File: src/rtl/alu_sched_pkg.sv
// Shared types and constants for the ALU operation scheduler.
// Latency: n/a (types only).
// Backpressure: n/a (types only).
// Contents: SEL_W opcode width, W_DEFAULT operand width, res_entry_t result
// FIFO entry {id, y}, tag_t tracker tag {valid, id}.
package alu_sched_pkg;

  localparam int SEL_W     = 3;
  localparam int W_DEFAULT = 16;

  // One returned result: which requester issued it and the W+1 bit ALU output.
  typedef struct packed {
    logic                 id;
    logic [W_DEFAULT:0]   y;
  } res_entry_t;

  // One slot of the in-flight tracker.
  typedef struct packed {
    logic valid;
    logic id;
  } tag_t;

endpackage

File: src/rtl/alu_sched_res_fifo.sv
// First-word-fall-through result FIFO holding res_entry_t entries.
// Latency: a push is visible at the head one edge later; pop takes effect at the edge.
// Backpressure: none internally; the caller guarantees no push while full.
// Ports: clk, rst_n (async active-low), push/push_dat, pop, head (valid when
// !empty), count (registered occupancy), full, empty.
module alu_sched_res_fifo
  import alu_sched_pkg::*;
#(
  parameter int DEPTH = 2
) (
  input  logic                         clk,
  input  logic                         rst_n,
  input  logic                         push,
  input  res_entry_t                   push_dat,
  input  logic                         pop,
  output res_entry_t                   head,
  output logic [$clog2(DEPTH+1)-1:0]   count,
  output logic                         full,
  output logic                         empty
);

  // A 1-deep FIFO still needs a 1-bit pointer to index its single slot.
  localparam int PW = (DEPTH > 1) ? $clog2(DEPTH) : 1;

  res_entry_t     mem [DEPTH];
  logic [PW-1:0]  wr_ptr;
  logic [PW-1:0]  rd_ptr;

  function automatic logic [PW-1:0] ptr_inc(input logic [PW-1:0] p);
    return (p == PW'(DEPTH - 1)) ? '0 : p + 1'b1;
  endfunction

  assign empty = (count == '0);
  assign full  = (count == ($clog2(DEPTH+1))'(DEPTH));
  assign head  = mem[rd_ptr];

  // Storage carries no reset; the top masks the head while empty.
  always_ff @(posedge clk) begin
    if (push) mem[wr_ptr] <= push_dat;
  end

  always_ff @(posedge clk or negedge rst_n) begin
    if (!rst_n) begin
      wr_ptr <= '0;
      rd_ptr <= '0;
      count  <= '0;
    end else begin
      if (push) wr_ptr <= ptr_inc(wr_ptr);
      if (pop)  rd_ptr <= ptr_inc(rd_ptr);
      case ({push, pop})
        2'b10:   count <= count + 1'b1;
        2'b01:   count <= count - 1'b1;
        default: count <= count;
      endcase
    end
  end

endmodule

File: src/rtl/alu_op_scheduler.sv
// Shares one registered ALU between two requesters; results return tagged via a FWFT FIFO.
// Latency: handshake at edge k -> res_valid after edge k+ALU_LAT+1 (2 cycles by default).
// Backpressure: issue stops once fifo_count + inflight reaches RES_DEPTH; pops free credit one edge later.
// Ports: r0_*/r1_* requester valid/ready/operands, alu_a/alu_b/alu_sel/alu_y to the ALU,
// res_valid/res_ready/res_id/res_y result stream, busy.
// Build option: ALU_SCHED_STRICT_PRIO_EN makes requester 0 win every tie (no round-robin state).
// W must match alu_sched_pkg::W_DEFAULT because res_entry_t is sized from it.
module alu_op_scheduler
  import alu_sched_pkg::*;
#(
  parameter int W         = W_DEFAULT,
  parameter int ALU_LAT   = 1,
  parameter int RES_DEPTH = 2
) (
  input  logic             clk,
  input  logic             rst_n,
  input  logic             r0_valid,
  output logic             r0_ready,
  input  logic [W-1:0]     r0_a,
  input  logic [W-1:0]     r0_b,
  input  logic [SEL_W-1:0] r0_sel,
  input  logic             r1_valid,
  output logic             r1_ready,
  input  logic [W-1:0]     r1_a,
  input  logic [W-1:0]     r1_b,
  input  logic [SEL_W-1:0] r1_sel,
  output logic [W-1:0]     alu_a,
  output logic [W-1:0]     alu_b,
  output logic [SEL_W-1:0] alu_sel,
  input  logic [W:0]       alu_y,
  output logic             res_valid,
  input  logic             res_ready,
  output logic             res_id,
  output logic [W:0]       res_y,
  output logic             busy
);

  localparam int CNT_W = $clog2(RES_DEPTH + 1);

  logic [CNT_W-1:0] fifo_count;
  logic             fifo_full;
  logic             fifo_empty;
  res_entry_t       fifo_head;
  res_entry_t       fifo_push_dat;
  logic             fifo_push;
  logic             fifo_pop;

  // Stage i holds the tag of the op whose ALU result is valid i edges later;
  // stage ALU_LAT lines up with alu_y.
  tag_t             trk [ALU_LAT+1];
  int               inflight;
  logic             credit_ok;

  logic             gnt0;
  logic             gnt1;
  logic             hs;
  logic             hs_id;

  always_comb begin
    inflight = 0;
    for (int i = 0; i <= ALU_LAT; i++) inflight += int'(trk[i].valid);
  end

  // Registered counts only, so res_ready never reaches rN_ready combinationally.
  assign credit_ok = (int'(fifo_count) + inflight) < RES_DEPTH;

`ifdef ALU_SCHED_STRICT_PRIO_EN
  assign gnt0 = r0_valid;
  assign gnt1 = r1_valid & ~r0_valid;
`else
  // On a tie, the requester that did not win last gets it.
  logic last_grant;
  assign gnt0 = r0_valid & (~r1_valid | last_grant);
  assign gnt1 = r1_valid & (~r0_valid | ~last_grant);

  always_ff @(posedge clk or negedge rst_n) begin
    if (!rst_n)  last_grant <= 1'b1;
    else if (hs) last_grant <= hs_id;
  end
`endif

  // rst_n in the product keeps ready low during an asynchronous reset.
  assign r0_ready = credit_ok & gnt0 & rst_n;
  assign r1_ready = credit_ok & gnt1 & rst_n;
  assign hs       = r0_ready | r1_ready;
  assign hs_id    = r1_ready;

  // Operand registers hold the last issued op when idle.
  always_ff @(posedge clk or negedge rst_n) begin
    if (!rst_n) begin
      alu_a   <= '0;
      alu_b   <= '0;
      alu_sel <= '0;
    end else if (hs) begin
      alu_a   <= hs_id ? r1_a   : r0_a;
      alu_b   <= hs_id ? r1_b   : r0_b;
      alu_sel <= hs_id ? r1_sel : r0_sel;
    end
  end

  always_ff @(posedge clk or negedge rst_n) begin
    if (!rst_n) begin
      for (int i = 0; i <= ALU_LAT; i++) trk[i] <= '0;
    end else begin
      trk[0] <= '{valid: hs, id: hs_id};
      for (int i = 1; i <= ALU_LAT; i++) trk[i] <= trk[i-1];
    end
  end

  // An op leaves the tracker on the same edge it enters the FIFO, so the
  // credit sum stays constant across capture.
  assign fifo_push     = trk[ALU_LAT].valid;
  assign fifo_push_dat = '{id: trk[ALU_LAT].id, y: alu_y};
  assign fifo_pop      = res_valid & res_ready;

  alu_sched_res_fifo #(
    .DEPTH (RES_DEPTH)
  ) u_res_fifo (
    .clk      (clk),
    .rst_n    (rst_n),
    .push     (fifo_push),
    .push_dat (fifo_push_dat),
    .pop      (fifo_pop),
    .head     (fifo_head),
    .count    (fifo_count),
    .full     (fifo_full),
    .empty    (fifo_empty)
  );

  // The credit check makes a push into a full FIFO impossible.
  always_ff @(posedge clk) begin
    if (rst_n) assert (!(fifo_push && fifo_full));
  end

  assign res_valid = ~fifo_empty;
  assign res_id    = res_valid ? fifo_head.id : 1'b0;
  assign res_y     = res_valid ? fifo_head.y  : '0;
  assign busy      = (inflight != 0) | (fifo_count != '0);

endmodule

File: config.mk
export PLATFORM = ihp-sg13g2
export DESIGN_NAME = alu_op_scheduler
export DESIGN_NICKNAME = d
export VERILOG_FILES = /design/src/rtl/alu_sched_pkg.sv /design/src/rtl/alu_sched_res_fifo.sv /design/src/rtl/alu_op_scheduler.sv
export SDC_FILE = /design/constraint.sdc
export NUM_CORES = 1
export LEC_CHECK = 0
export ABC_AREA = 1
export ABC_CLOCK_PERIOD_IN_PS = 1600
export BUFFER_PORTS_ARGS = -buffer_cell sg13g2_buf_2
export CAP_MARGIN = 10
export CORE_ASPECT_RATIO = 1.1
export CORE_UTILIZATION = 52
export CTS_CLUSTER_DIAMETER = 30
export DETAILED_ROUTE_END_ITERATION = 7
export PLACE_DENSITY_LB_ADDON = 0.08
export SLEW_MARGIN = 20
export SYNTH_ARGS = -nofsm -noshare
export SYNTH_HDL_FRONTEND = slang
export SYNTH_SLANG_ARGS = --single-unit
File: constraint.sdc
create_clock -name clk -period 1.6 [get_ports clk]
set_clock_uncertainty 0.2 [all_clocks]
set_input_delay 0.32 -clock clk [delete_from_list [all_inputs] [get_ports clk]]
set_output_delay 0.32 -clock clk [all_outputs]
set_load 0.05 [all_outputs]
**Yosys cells after proc, flatten, opt, wreduce, memory -nomap -nowiden**

Memory sizes are Yosys's and may differ from the RTL's.
Cells that the tools add are included.

- Flip-flop bits (word level): 44
- Latch bits: 0
- Bits in writable memories: 36
- ROM bits: 0
- Bits of input ports: 92
- Output and inout bits: 57
- Word-level logic and storage cells: 50
- Memories: 1

Memory list:

| name | words | width | rd ports | clocked after Yosys merged registers in | write ports | line | text |
|---|---|---|---|---|---|---|---|
| u_res_fifo.mem | 2 | 18 | 1 | 0 | 1 | alu_sched_res_fifo.sv:25 | `res_entry_t mem [DEPTH];` |

- Add/subtract/negate cells: 6
- $mul: 0
- Divide/modulo/power cells: 0
- Order comparisons: 1
- Equal/unequal tests: 2
- Shifts and indexed selects: 0
- Multiplexer cells: 10
- Bitwise operators: 15
- Reduce and logical (&&, ||, !) cells: 4

Operator list:

| operator | count |
|---|---|
| 16-bit two-way mux | 2 |
| 32-bit nonzero test | 1 |
| 17-bit two-way mux | 1 |
| 1-bit AND | 7 |
| 1-bit two-way mux | 5 |
| 1-bit inverter | 4 |
| 1-bit bitwise OR | 4 |
| 2-bit one-hot mux with 2 select lines | 1 |
| 2-bit nonzero test | 2 |
| 2-bit by 2-bit adder with 3-bit output | 1 |
| 3-bit by 2-bit < comparator with 1-bit output, second input constant | 1 |
| 3-bit two-way mux | 1 |
| 1-bit adder, second input constant | 2 |
| 1-bit by 1-bit adder with 2-bit output | 1 |
| 2-bit by 1-bit adder with 2-bit output, second input constant | 1 |
| 2-bit by 1-bit == test with 1-bit output, second input constant | 1 |
| 2-bit == test, second input constant | 1 |
| 2-bit logical NOT | 1 |
| 2-bit by 1-bit subtractor with 2-bit output, second input constant | 1 |

**Depth between registers and ports, before layout**

Gate-level depths: netlist (run 1).

- Word-level depth: 6
- Mapped depth: 11
- Depth with buffers taken out: 8

**Modules after synthesis**

A second synthesis (run 1) with hierarchy kept.

- Cells, all modules: 493
- Area, all modules: 8,059.6 µm²

Modules (own cells, without submodules):

| module | times used | cells each | area an instance (µm²) | seq. area each (µm²) |
|---|---|---|---|---|
| alu_op_scheduler | 1 | 316 | 4,644.9 | 1,959.6 |
| alu_sched_res_fifo | 1 | 177 | 3,414.7 | 1,959.6 |

**Worst setup path before layout (run 1)**

Ideal clock, no wire load.

- Kind: register to output
- Start: register u_res_fifo.count[1]
- End: output res_y[10]
- Data arrival time: 1.138 ns
- Required time: 1.080 ns
- Path slack: -0.058 ns
- Cell stages (with the launch flop): 6
- Buffers on the path: 1
- Cells stage by stage: dfrbpq_1 nor2_2 inv_1 buf_1 o21ai_1 a21oi_1

- Word-level cells in the longest chain between the ends: 2

Ends and longest elaborated chain:

| what | line | text |
|---|---|---|
| start: declaration | alu_sched_res_fifo.sv:17 | `output logic [$clog2(DEPTH+1)-1:0] count,` |
| start signal: assignment | alu_sched_res_fifo.sv:51 | `2'b10: count <= count + 1'b1;` |
| start signal: assignment | alu_sched_res_fifo.sv:52 | `2'b01: count <= count - 1'b1;` |
| start signal: assignment | alu_sched_res_fifo.sv:53 | `default: count <= count;` |
| 2-bit logical NOT | alu_sched_res_fifo.sv:33 | `assign empty = (count == '0);` |
| 17-bit two-way mux | alu_op_scheduler.sv:137 | `assign res_y = res_valid ? fifo_head.y : '0;` |
| end: declaration | alu_op_scheduler.sv:34 | `output logic [W:0] res_y,` |

Every way passes these cells.

**Worst setup path after layout (run 1)**

- Start: register u_res_fifo.count[1]
- End: output r0_ready

- Word-level cells in the longest chain between the ends: 4

Ends and longest elaborated chain:

| what | line | text |
|---|---|---|
| 2-bit by 2-bit adder with 3-bit output | alu_op_scheduler.sv:65 | `assign credit_ok = (int'(fifo_count) + inflight) < RES_DEPTH;` |
| 3-bit by 2-bit < comparator with 1-bit output | alu_op_scheduler.sv:65 |  |
| 1-bit AND (2 in a row) | alu_op_scheduler.sv:83 | `assign r0_ready = credit_ok & gnt0 & rst_n;` |
| end: declaration | alu_op_scheduler.sv:18 | `output logic r0_ready,` |

Every way passes these cells.

==> results.cfg, run 1 <==
[finish]
drive_above_1_share = 0.2795
final_core_util = 0.7191
fin_cells = 762
layout.nets = 856
area_growth_pct = 36.16
diodes = 0
fin_area_um2 = 10250

[timing]
holdWs_ns = 0.02149
setup_ws_ns = 0.01247
fmax_ghz = 0.6299
min_period_ns = 1.588
final_max_slew_viol_count = 0
tns_ns = 0
rsz0062_at_grt = true
drv_fanout = 1
slew_headroom = 0.9064
hold_viol_final = 0
finalSetupViolCount = 0
worstMarginPinSlew_ns = 0.2348
post-route-period-util = 0.9922

[placed_design]
portBuffers = 148
dpl-instance-area_um2 = 9226
gp_congestion = 0.5478
hpwl_mm = 12.75
dpl.cell_count = 720
place_ws_ns = 0.04274

[routing]
drc = 0
wl_metal4_um = 313
drt-total-wl_mm = 16.28
vias = 3908
via_per_inst = 5.129
wl_metal2_mm = 9.323
route.metal3.wl_mm = 6.639
drtIter0Drc = 201
antenna_left = 0
routedWlPerCell_um = 21.36
first_pass_iters = 4

[synthesis]
yosysUniqueCellTypes = 22
ys_ff_latch = 80
synth_top_flop_cell = dfrbpq_1
synth-seq-area-share = 0.5207
yosysWarnings = 1
syn-mean-instance-area_um2 = 14.84
syn_inst = 507
synth.cell_area_um2 = 7526

[pwr]
power.leakage_nw = 313.5
ir_drop_uv = 10780
total_power_mw = 9.854
powerDensity_nw_per_um2 = 961.6

[hold_path]
hold_class = reg2reg

[setup_path]
worstSetupPathType = reg2out
crit_fanout = 4
required_ns = 1.08
worstPathArrival_ns = 1.07
critPathCaptureType = primary output
cp-start-kind = flip-flop

[clock_tree]
cts_made_buffers = 17
clkTransAtPathRegs_ns = 0.03
cts_buffer_depth = 2
cts_tree = built
clk_latency_ns = 0.33
root_buffer = buf_4
h-tree-depth = 4
cts.sinks = 80

[global_routing]
grt_max_degree = 17
grt_pass1_vias = 4144
grt_remaining_overflow = 0
grt_pass1_wl_mm = 25.65
antenna_found_initial = 0
grt_usage = 0.09324

[floorplanning]
num_rows = 33
core_um2 = 14250
die_h_um = 161.2
tap_cells = 0
die_area_um2 = 24130
die_w_um = 149.7
start_util = 0.5281
pin_count = 149

[outcome]
outcome = complete, but fails checks
violations = fanout limit

[job]
cap_violations = 0
==> cells in the final DEF, fill, tap and decap left out <==
cell type | synthesis | routed
a21oi_1 | 22 | 8
a21oi_2 | 1 | 15
buf_1 | 20 | 56
buf_2 | 4 | 140
buf_4 | 1 | 16
buf_8 | 11 | 26
dfrbpq_1 | 80 | 76
dfrbpq_2 | 0 | 4
dlygate4sd3_1 | 0 | 18
inv_1 | 81 | 78
inv_2 | 0 | 3
inv_8 | 1 | 1
nand2_1 | 111 | 108
nand2_2 | 1 | 4
nand2b_1 | 36 | 36
nand3_1 | 38 | 38
nand4_1 | 35 | 35
nor2_2 | 2 | 4
nor2b_1 | 1 | 1
nor3_1 | 1 | 1
o21ai_1 | 54 | 54
tiehi | 1 | 36
xnor2_1 | 2 | 2
xor2_1 | 2 | 2
==> final cells by class <==
class	instances	area (um2)
clock buffers	17	391.9
fillers	720	4003
inverters	82	464.5
multi-input cells	308	2780
flip-flops and latches	80	3926
tie cells	36	261.3
repair buffers	239	2424
==> logic make-up after synthesis <==
| logic type | count (synthesis) | share of synthesized area |
|---|---|---|
| other | 1 | 0.0009643 |
| XOR/XNOR | 4 | 0.007715 |
| AO/OA/AOI/OAI | 77 | 0.09354 |
| AND/OR/NAND/NOR | 227 | 0.2555 |
| flip-flops | 80 | 0.5207 |
| buffers and inverters | 118 | 0.1215 |
==> synth_stat cells (2+ instances only) <==
| cell type | instances | area share |
|---|---|---|
| a21oi_1 | 22 | 0.027 |
| buf_8 | 11 | 0.034 |
| nor2_1 | 2 | 0.0019 |
| dfrbpq_1 | 80 | 0.52 |
| buf_1 | 20 | 0.019 |
| nand4_1 | 35 | 0.051 |
| nand3_1 | 38 | 0.046 |
| xor2_1 | 2 | 0.0039 |
| nor2_2 | 2 | 0.0029 |
| xnor2_1 | 2 | 0.0039 |
| inv_1 | 81 | 0.059 |
| nand2b_1 | 36 | 0.043 |
| o21ai_1 | 54 | 0.065 |
| nand2_1 | 111 | 0.11 |
| buf_2 | 4 | 0.0048 |
==> critical path, stage by stage (launching register included) <==
cell	delay, ns
dfrbpq_2	0.20
nor2_2	0.10
nand2_2	0.06
nand2_2	0.05
nand2_2	0.06
nor2_2	0.06
inv_2	0.04
nor2_2	0.06
buf_8	0.10
==> where the power goes <==
part           total, mW  internal [mW]  switching (mW)
Clock               1.24          0.752           0.486
Combinational       4.28           1.52            2.75
Sequential          4.34           4.01           0.327
==> sequential cells by signal (all words and copies together) (netlist names) <==
signal,count
alu_a,16
alu_b,16
trk,2
u_res_fifo.mem,36
fifo_push_dat,1
alu_sel,3
u_res_fifo.count,2
u_res_fifo.rd_ptr,1
fifo_push,1
u_res_fifo.wr_ptr,1
last_grant,1
==> timing repair <==
item	4_1_cts	5_1_grt
endpoints found under the setup margin	21	20
hold endpoints to repair	35	0
resized for setup	48	9
setup buffers	3	4
pin swaps	2	2
hold buffers	18	0
==> final timing paths <==
path / to / cells past startpoint / slack, ns / from
min reg2reg: fifo_push$_DFF_PN0_ / 0 / 0.02 / trk[3]$_DFF_PN0_
max: r0_ready / 8 / 0.01 / u_res_fifo.count[1]$_DFFE_PN0P_
min: fifo_push$_DFF_PN0_ / 0 / 0.02 / trk[3]$_DFF_PN0_
min in group asynchronous: alu_a[8]$_DFFE_PN0P_ / 2 / 0.16 / rst_n
max in group asynchronous: u_res_fifo.wr_ptr$_DFFE_PN0P_ / 4 / 0.63 / rst_n
max reg2reg: alu_a[1]$_DFFE_PN0P_ / 8 / 0.22 / u_res_fifo.count[1]$_DFFE_PN0P_
==> metal layers <==
metal   GRT usage  share of wire  vias up
Metal3     0.1392           0.41       57
Metal2     0.2424           0.57     1693
Metal1          -              -     2158
Metal5          0              0        -
Metal4   0.001679          0.019        0
No activity file was read; power rests on OpenSTA's default activity.
==> run 2: changes to the inputs <==
--- a/config.mk
+++ b/config.mk
@@ -13,7 +13,7 @@
 export CORE_UTILIZATION = 52
 export CTS_CLUSTER_DIAMETER = 30
 export DETAILED_ROUTE_END_ITERATION = 7
-export PLACE_DENSITY_LB_ADDON = 0.08
+export PLACE_DENSITY = 0.84
 export SLEW_MARGIN = 20
 export SYNTH_ARGS = -nofsm -noshare
 export SYNTH_HDL_FRONTEND = slang
==> run 2 against run 1 <==
The run ends with fanout limit, setup timing unresolved. Wire length grew 10%. Global-route usage grew 0.61 points. Sequential power is essentially flat. Flip-flop and latch count is the same. Die area is the same. Clock-buffer cell count is the same. Via count grew 9.0%. Core utilization grew 3.9 points. Combinational power grew 16%. First-iteration DRC count grew 35%. Design area grew 5.4%. Critical path type unchanged. Critical endpoint is now res_y[12]. Largest cell class unchanged. Largest power group is now combinational cells.
==> results.cfg, run 2 (same netlist as run 1, synthesis figures left out) <==
[floorplanning]
die_w_um = 149.7
core_um2 = 14250
die_h_um = 161.2
start_util = 0.5281
pin_count = 149
tap_cells = 0
die_area_um2 = 24130
num_rows = 33

[finish]
top_regs = u_res_fifo.mem (36), alu_a (16), alu_b (16)
regArea_um2 = 3925
diodes = 0
area_growth_pct = 43.54
largest_register = u_res_fifo.mem
largest_reg_flops = 36
fillCellCount = 601
fin_area_um2 = 10800
layout.nets = 886
final_common_cell = buf_2
drive_above_1_share = 0.2904
multi_input_area_um2 = 2801
most-common-layout-cells = buf_2, nand2_1, inv_1, dfrbpq_1, buf_1

[timing]
final_max_slew_viol_count = 0
min_period_ns = 1.641
post-route-period-util = 1.026
worstMarginPinSlew_ns = 0.2386
fmax_ghz = 0.6092
drv_fanout = 1
hold_viol_final = 0
rsz0062_at_grt = true
finalSetupViolCount = 15
slew_headroom = 0.9048
setup_ws_ns = -0.04149

[setup_path]
critical_path_depth = 7
crit_fanout = 8
worst_path_most_repeated_cell = buf_8
critPathBufInv = 4
cp_slowest_stage_delay_ns = 0.20
cp-start-kind = flip-flop
worstSetupPathType = reg2out
worstPathArrival_ns = 1.12
cp_top_family = buffers and inverters
cpMaxStageDelayCell = dfrbpq_2
cp_cell_sequence = nor2_2, buf_1, inv_4, buf_8, o21ai_1, a21oi_2, buf_8
critPathCaptureType = primary output
required_ns = 1.08
ff2ff_path_depth = 16

[placed_design]
portBuffers = 148
dpl-instance-area_um2 = 9330
place_ws_ns = 0.03536
gp_congestion = 0.5989
hpwl_mm = 13.31

[routing]
antenna_left = 0
drt-total-wl_mm = 17.94
drc = 0
vias = 4259
drtIter0Drc = 271
via_per_inst = 5.378
routedWlPerCell_um = 22.66
first_pass_iters = 5

[global_routing]
grt_usage = 0.09930
grt_pass1_wl_mm = 27.25
grt_remaining_overflow = 0
grt_pass1_vias = 4324
antenna_found_initial = 0
grt_max_degree = 17

[pwr]
powerDensity_nw_per_um2 = 978.4
ir_drop_uv = 19670
power.leakage_nw = 310.5

[hold_path]
holdPathStages = 4
hold_class = in2reg

[clock_tree]
cts_buffer_depth = 2
cts.sinks = 80
h-tree-depth = 4
clk_latency_ns = 0.33
clkTransAtPathRegs_ns = 0.03
cts_tree = built
cts_made_buffers = 17
root_buffer = buf_4

[outcome]
violations = fanout limit, setup timing
outcome = complete, but fails checks

[job]
cap_violations = 0
[run 2: cell type report]
class	count	area share
Tie cell	36	0.02419
Inverter	82	0.04333
Sequential cell	80	0.3633
Multi-Input combinational cell	308	0.2593
Clock buffer	17	0.03628
Timing Repair Buffer	269	0.2736
[run 2: repair_timing]
item,4_1_cts,5_1_grt
setup endpoints to repair,21,57
resized for setup,32,60
hold buffers,18,1
pin swaps,3,6
setup buffers,24,8
endpoints found under the hold margin,35,1
[run 2: worst paths after layout]
path | start | endpoint | slack (ns)
min in group asynchronous | rst_n | alu_b[7]$_DFFE_PN0P_ | 0.14
max in group asynchronous | rst_n | alu_a[0]$_DFFE_PN0P_ | 0.51
worst min register to register | trk[3]$_DFF_PN0_ | fifo_push$_DFF_PN0_ | 0.03
worst min-delay path | r0_b[0] | alu_b[0]$_DFFE_PN0P_ | 0.03
worst max-delay path | u_res_fifo.count[1]$_DFFE_PN0P_ | res_y[12] | -0.04
worst max register to register | u_res_fifo.count[1]$_DFFE_PN0P_ | last_grant$_DFFE_PN1P_ | 0.05
[run 2: layer usage]
| layer | track usage | wire length [um] | vias to the layer above |
|---|---|---|---|
| Metal1 | - | - | 2221 |
| Metal2 | 0.2568 | 9958 | 1873 |
| Metal3 | 0.1440 | 7112 | 165 |
| Metal4 | 0.008584 | 873 | 0 |
| Metal5 | 0 | 0 | - |
[run 2: power by group]
| part | internal, mW | switching [mW] |
|---|---|---|
| Sequential | 4.01 | 0.338 |
| Combinational | 2.00 | 2.98 |
| Clock | 0.753 | 0.491 |
[run 2: worst reg2reg max path, stage delays in order (launching register included)]
cell	delay (ns)
dfrbpq_2	0.20
nor2_2	0.08
nand2_2	0.06
nand2_2	0.06
nand2_2	0.06
nor2_2	0.06
inv_2	0.04
buf_8	0.07
buf_8	0.07
buf_8	0.07
buf_1	0.06
buf_1	0.06
buf_2	0.08
buf_2	0.07
buf_1	0.07
buf_2	0.07
a21oi_2	0.06
[run 2: through the flow]
step	cells	hold slack (ns)	TNS, ns	total power, mW	utilization
after floorplan	542	-0.01642	0	7.111	-
after global placement	727	-0.01578	0	8.183	0.6542
after detailed placement	728	-0.01578	0	8.312	0.6547
after CTS	787	0.01391	-0.03079	9.901	0.7268
after global routing	792	0.003973	-2.130	11.09	0.7581
final	792	0.02572	-0.2102	10.57	0.7581
==> run 3: changes to the inputs <==
--- a/config.mk
+++ b/config.mk
@@ -11,6 +11,7 @@
 export CAP_MARGIN = 10
 export CORE_ASPECT_RATIO = 1.1
 export CORE_UTILIZATION = 52
+export CTS_BUF_LIST = sg13g2_buf_16
 export CTS_CLUSTER_DIAMETER = 30
 export DETAILED_ROUTE_END_ITERATION = 7
 export PLACE_DENSITY = 0.84
==> run 3 against run 2 <==
The flow finishes with violations (fanout limit). Cell count fell by 5.2%. Worst hold slack got worse by 0.010 ns. Critical path type unchanged. Maximum frequency rose by 6.9%. Clock power rose by 72%. Highest routed layer unchanged. Sequential power barely moved. Via count fell by 6.3%. Core utilization fell by 3.4 points. Largest cell class unchanged.
==> results.cfg, run 3 (same netlist as run 1, synthesis figures left out) <==
[outcome]
violations = fanout limit
outcome = complete, but fails checks

[floorplanning]
start_util = 0.5281
core_um2 = 14250
die_h_um = 161.2
num_rows = 33
pin_count = 149
die_w_um = 149.7
tap_cells = 0
die_area_um2 = 24130

[placed_design]
dpl.cell_count = 728
portBuffers = 148
gp_congestion = 0.5989
hpwl_mm = 13.31

[global_routing]
grt_pass1_vias = 4123
antenna_found_initial = 0
grt_pass1_wl_mm = 25.70
grt_remaining_overflow = 0
grt_usage = 0.09287
grt_max_degree = 17

[clock_tree]
cts_tree = built
clkTransAtPathRegs_ns = 0.02
cts_made_buffers = 17
root_buffer = buf_16
clk_latency_ns = 0.21
h-tree-depth = 4
cts_buffer_depth = 2
cts.sinks = 80

[hold_path]
holdPathStages = 0
hold_class = reg2reg
holdPathEnd = fifo_push$_DFF_PN0_
hp-start = trk[3]$_DFF_PN0_

[finish]
final_common_cell = buf_2
diodes = 0
largest_register = u_res_fifo.mem
drive_above_1_share = 0.2690
fin_cells = 751
most-common-layout-cells = buf_2, nand2_1, inv_1, dfrbpq_1, buf_1
largest_reg_flops = 36
layout.nets = 845
top_regs = u_res_fifo.mem (36), alu_a (16), alu_b (16)
fillCellCount = 659
area_growth_pct = 37.17
final_core_util = 0.7245

[pwr]
ir_drop_uv = 14630
powerDensity_nw_per_um2 = 1037
power.leakage_nw = 326.0

[routing]
first_pass_iters = 4
vias = 3989
antenna_left = 0
drc = 0
routedWlPerCell_um = 21.73
via_per_inst = 5.312
drt-total-wl_mm = 16.32
drtIter0Drc = 248

[setup_path]
r2r-end = alu_b[3]$_DFFE_PN0P_
crit_fanout = 8
cp_cell_sequence = nor2_2, buf_8, inv_4, buf_16, o21ai_1, a21oi_2, buf_2
worstPathArrival_ns = 1.02
ff2ff_path_depth = 9
required_ns = 1.08
worstReg2RegStart = u_res_fifo.count[1]$_DFFE_PN0P_
cpMaxStageDelayCell = dfrbpq_2
cp-start-kind = flip-flop
worstSetupPathType = reg2out
cp_slowest_stage_delay_ns = 0.19
critPathCaptureType = primary output
rrSetupSlack_ns = 0.11

[timing]
fmax_ghz = 0.6513
min_period_ns = 1.535
post-route-period-util = 0.9596
drv_fanout = 1
final_max_slew_viol_count = 0
finalSetupViolCount = 0
hold_viol_final = 0
slew_headroom = 0.9060
worstMarginPinSlew_ns = 0.2357

[job]
cap_violations = 0
[run 3: cell types whose count changed in the layout (fill, tap and decap cells not counted), sizes merged]
cell         change
dlygate4sd3     -18
buf             -23
[run 3: per-layer routing]
layer,global-route usage,wire (um),vias up
Metal5,0,0,-
Metal4,0.002239,785,0
Metal3,0.1401,6771,125
Metal2,0.2390,8761,1722
Metal1,-,-,2142
[run 3: how the worst max path moves through the flow]
stage	cells past startpoint	start	slack, ns	end
2_1_floorplan	5	u_res_fifo.count[1]$_DFFE_PN0P_	0.06	res_y[10]
3_3_place_gp	8	r1_valid	0.13	alu_b[5]$_DFFE_PN0P_
3_5_place_dp	9	r1_valid	0.04	alu_sel[0]$_DFFE_PN0P_
4_1_cts	8	u_res_fifo.count[1]$_DFFE_PN0P_	0.002	r0_ready
5_1_grt	6	u_res_fifo.rd_ptr$_DFFE_PN0P_	-0.01	res_y[15]
6_report	7	u_res_fifo.count[1]$_DFFE_PN0P_	0.06	res_y[9]
[run 3: layout make-up]
| class | instances | area (um2) | area share |
|---|---|---|---|
| tie | 36 | 261.3 | 0.02531 |
| clock buffer | 17 | 771.1 | 0.07469 |
| timing repair buffer | 228 | 2148 | 0.2081 |
| multi-input combinational | 308 | 2754 | 0.2668 |
| sequential | 80 | 3925 | 0.3801 |
| inverter | 82 | 464.5 | 0.04499 |
[run 3: report_power, final]
group,switching (mW),internal (mW)
Sequential,0.327,4.02
Clock,0.605,1.53
Combinational,2.77,1.46
Total,3.70,7.01
[run 3: stage by stage]
step                hold WS, ns  power, mW  setup WS (ns)  setup TNS, ns  area (um2)
floorplan              -0.01642      7.111        0.05972              0        7829
global placement       -0.01578      8.183         0.1283              0        9322
detailed placement     -0.01578      8.312        0.03536              0        9330
CTS                     0.01656      10.51       0.001913              0       10140
global route            0.02030      11.23       -0.01486       -0.02258       10320
finish                  0.01545      10.71        0.06461              0       10320
[run 3: worst max-delay path: cells and delay by family (launching register included)]
kind,cells,cell delay [ns]
AO/OA/AOI/OAI,2,0.10
flip-flops,1,0.19
buffers and inverters,4,0.40
AND/OR/NAND/NOR,1,0.12
[run 3: what timing repair did]
action / CTS / global route
pin swaps: 1 / 2
setup buffers: 0 / 5
endpoints found under the setup margin: 16 / 20
endpoints found under the hold margin: 1 / 0
hold buffers: 1 / 0
resized for setup: 6 / 22
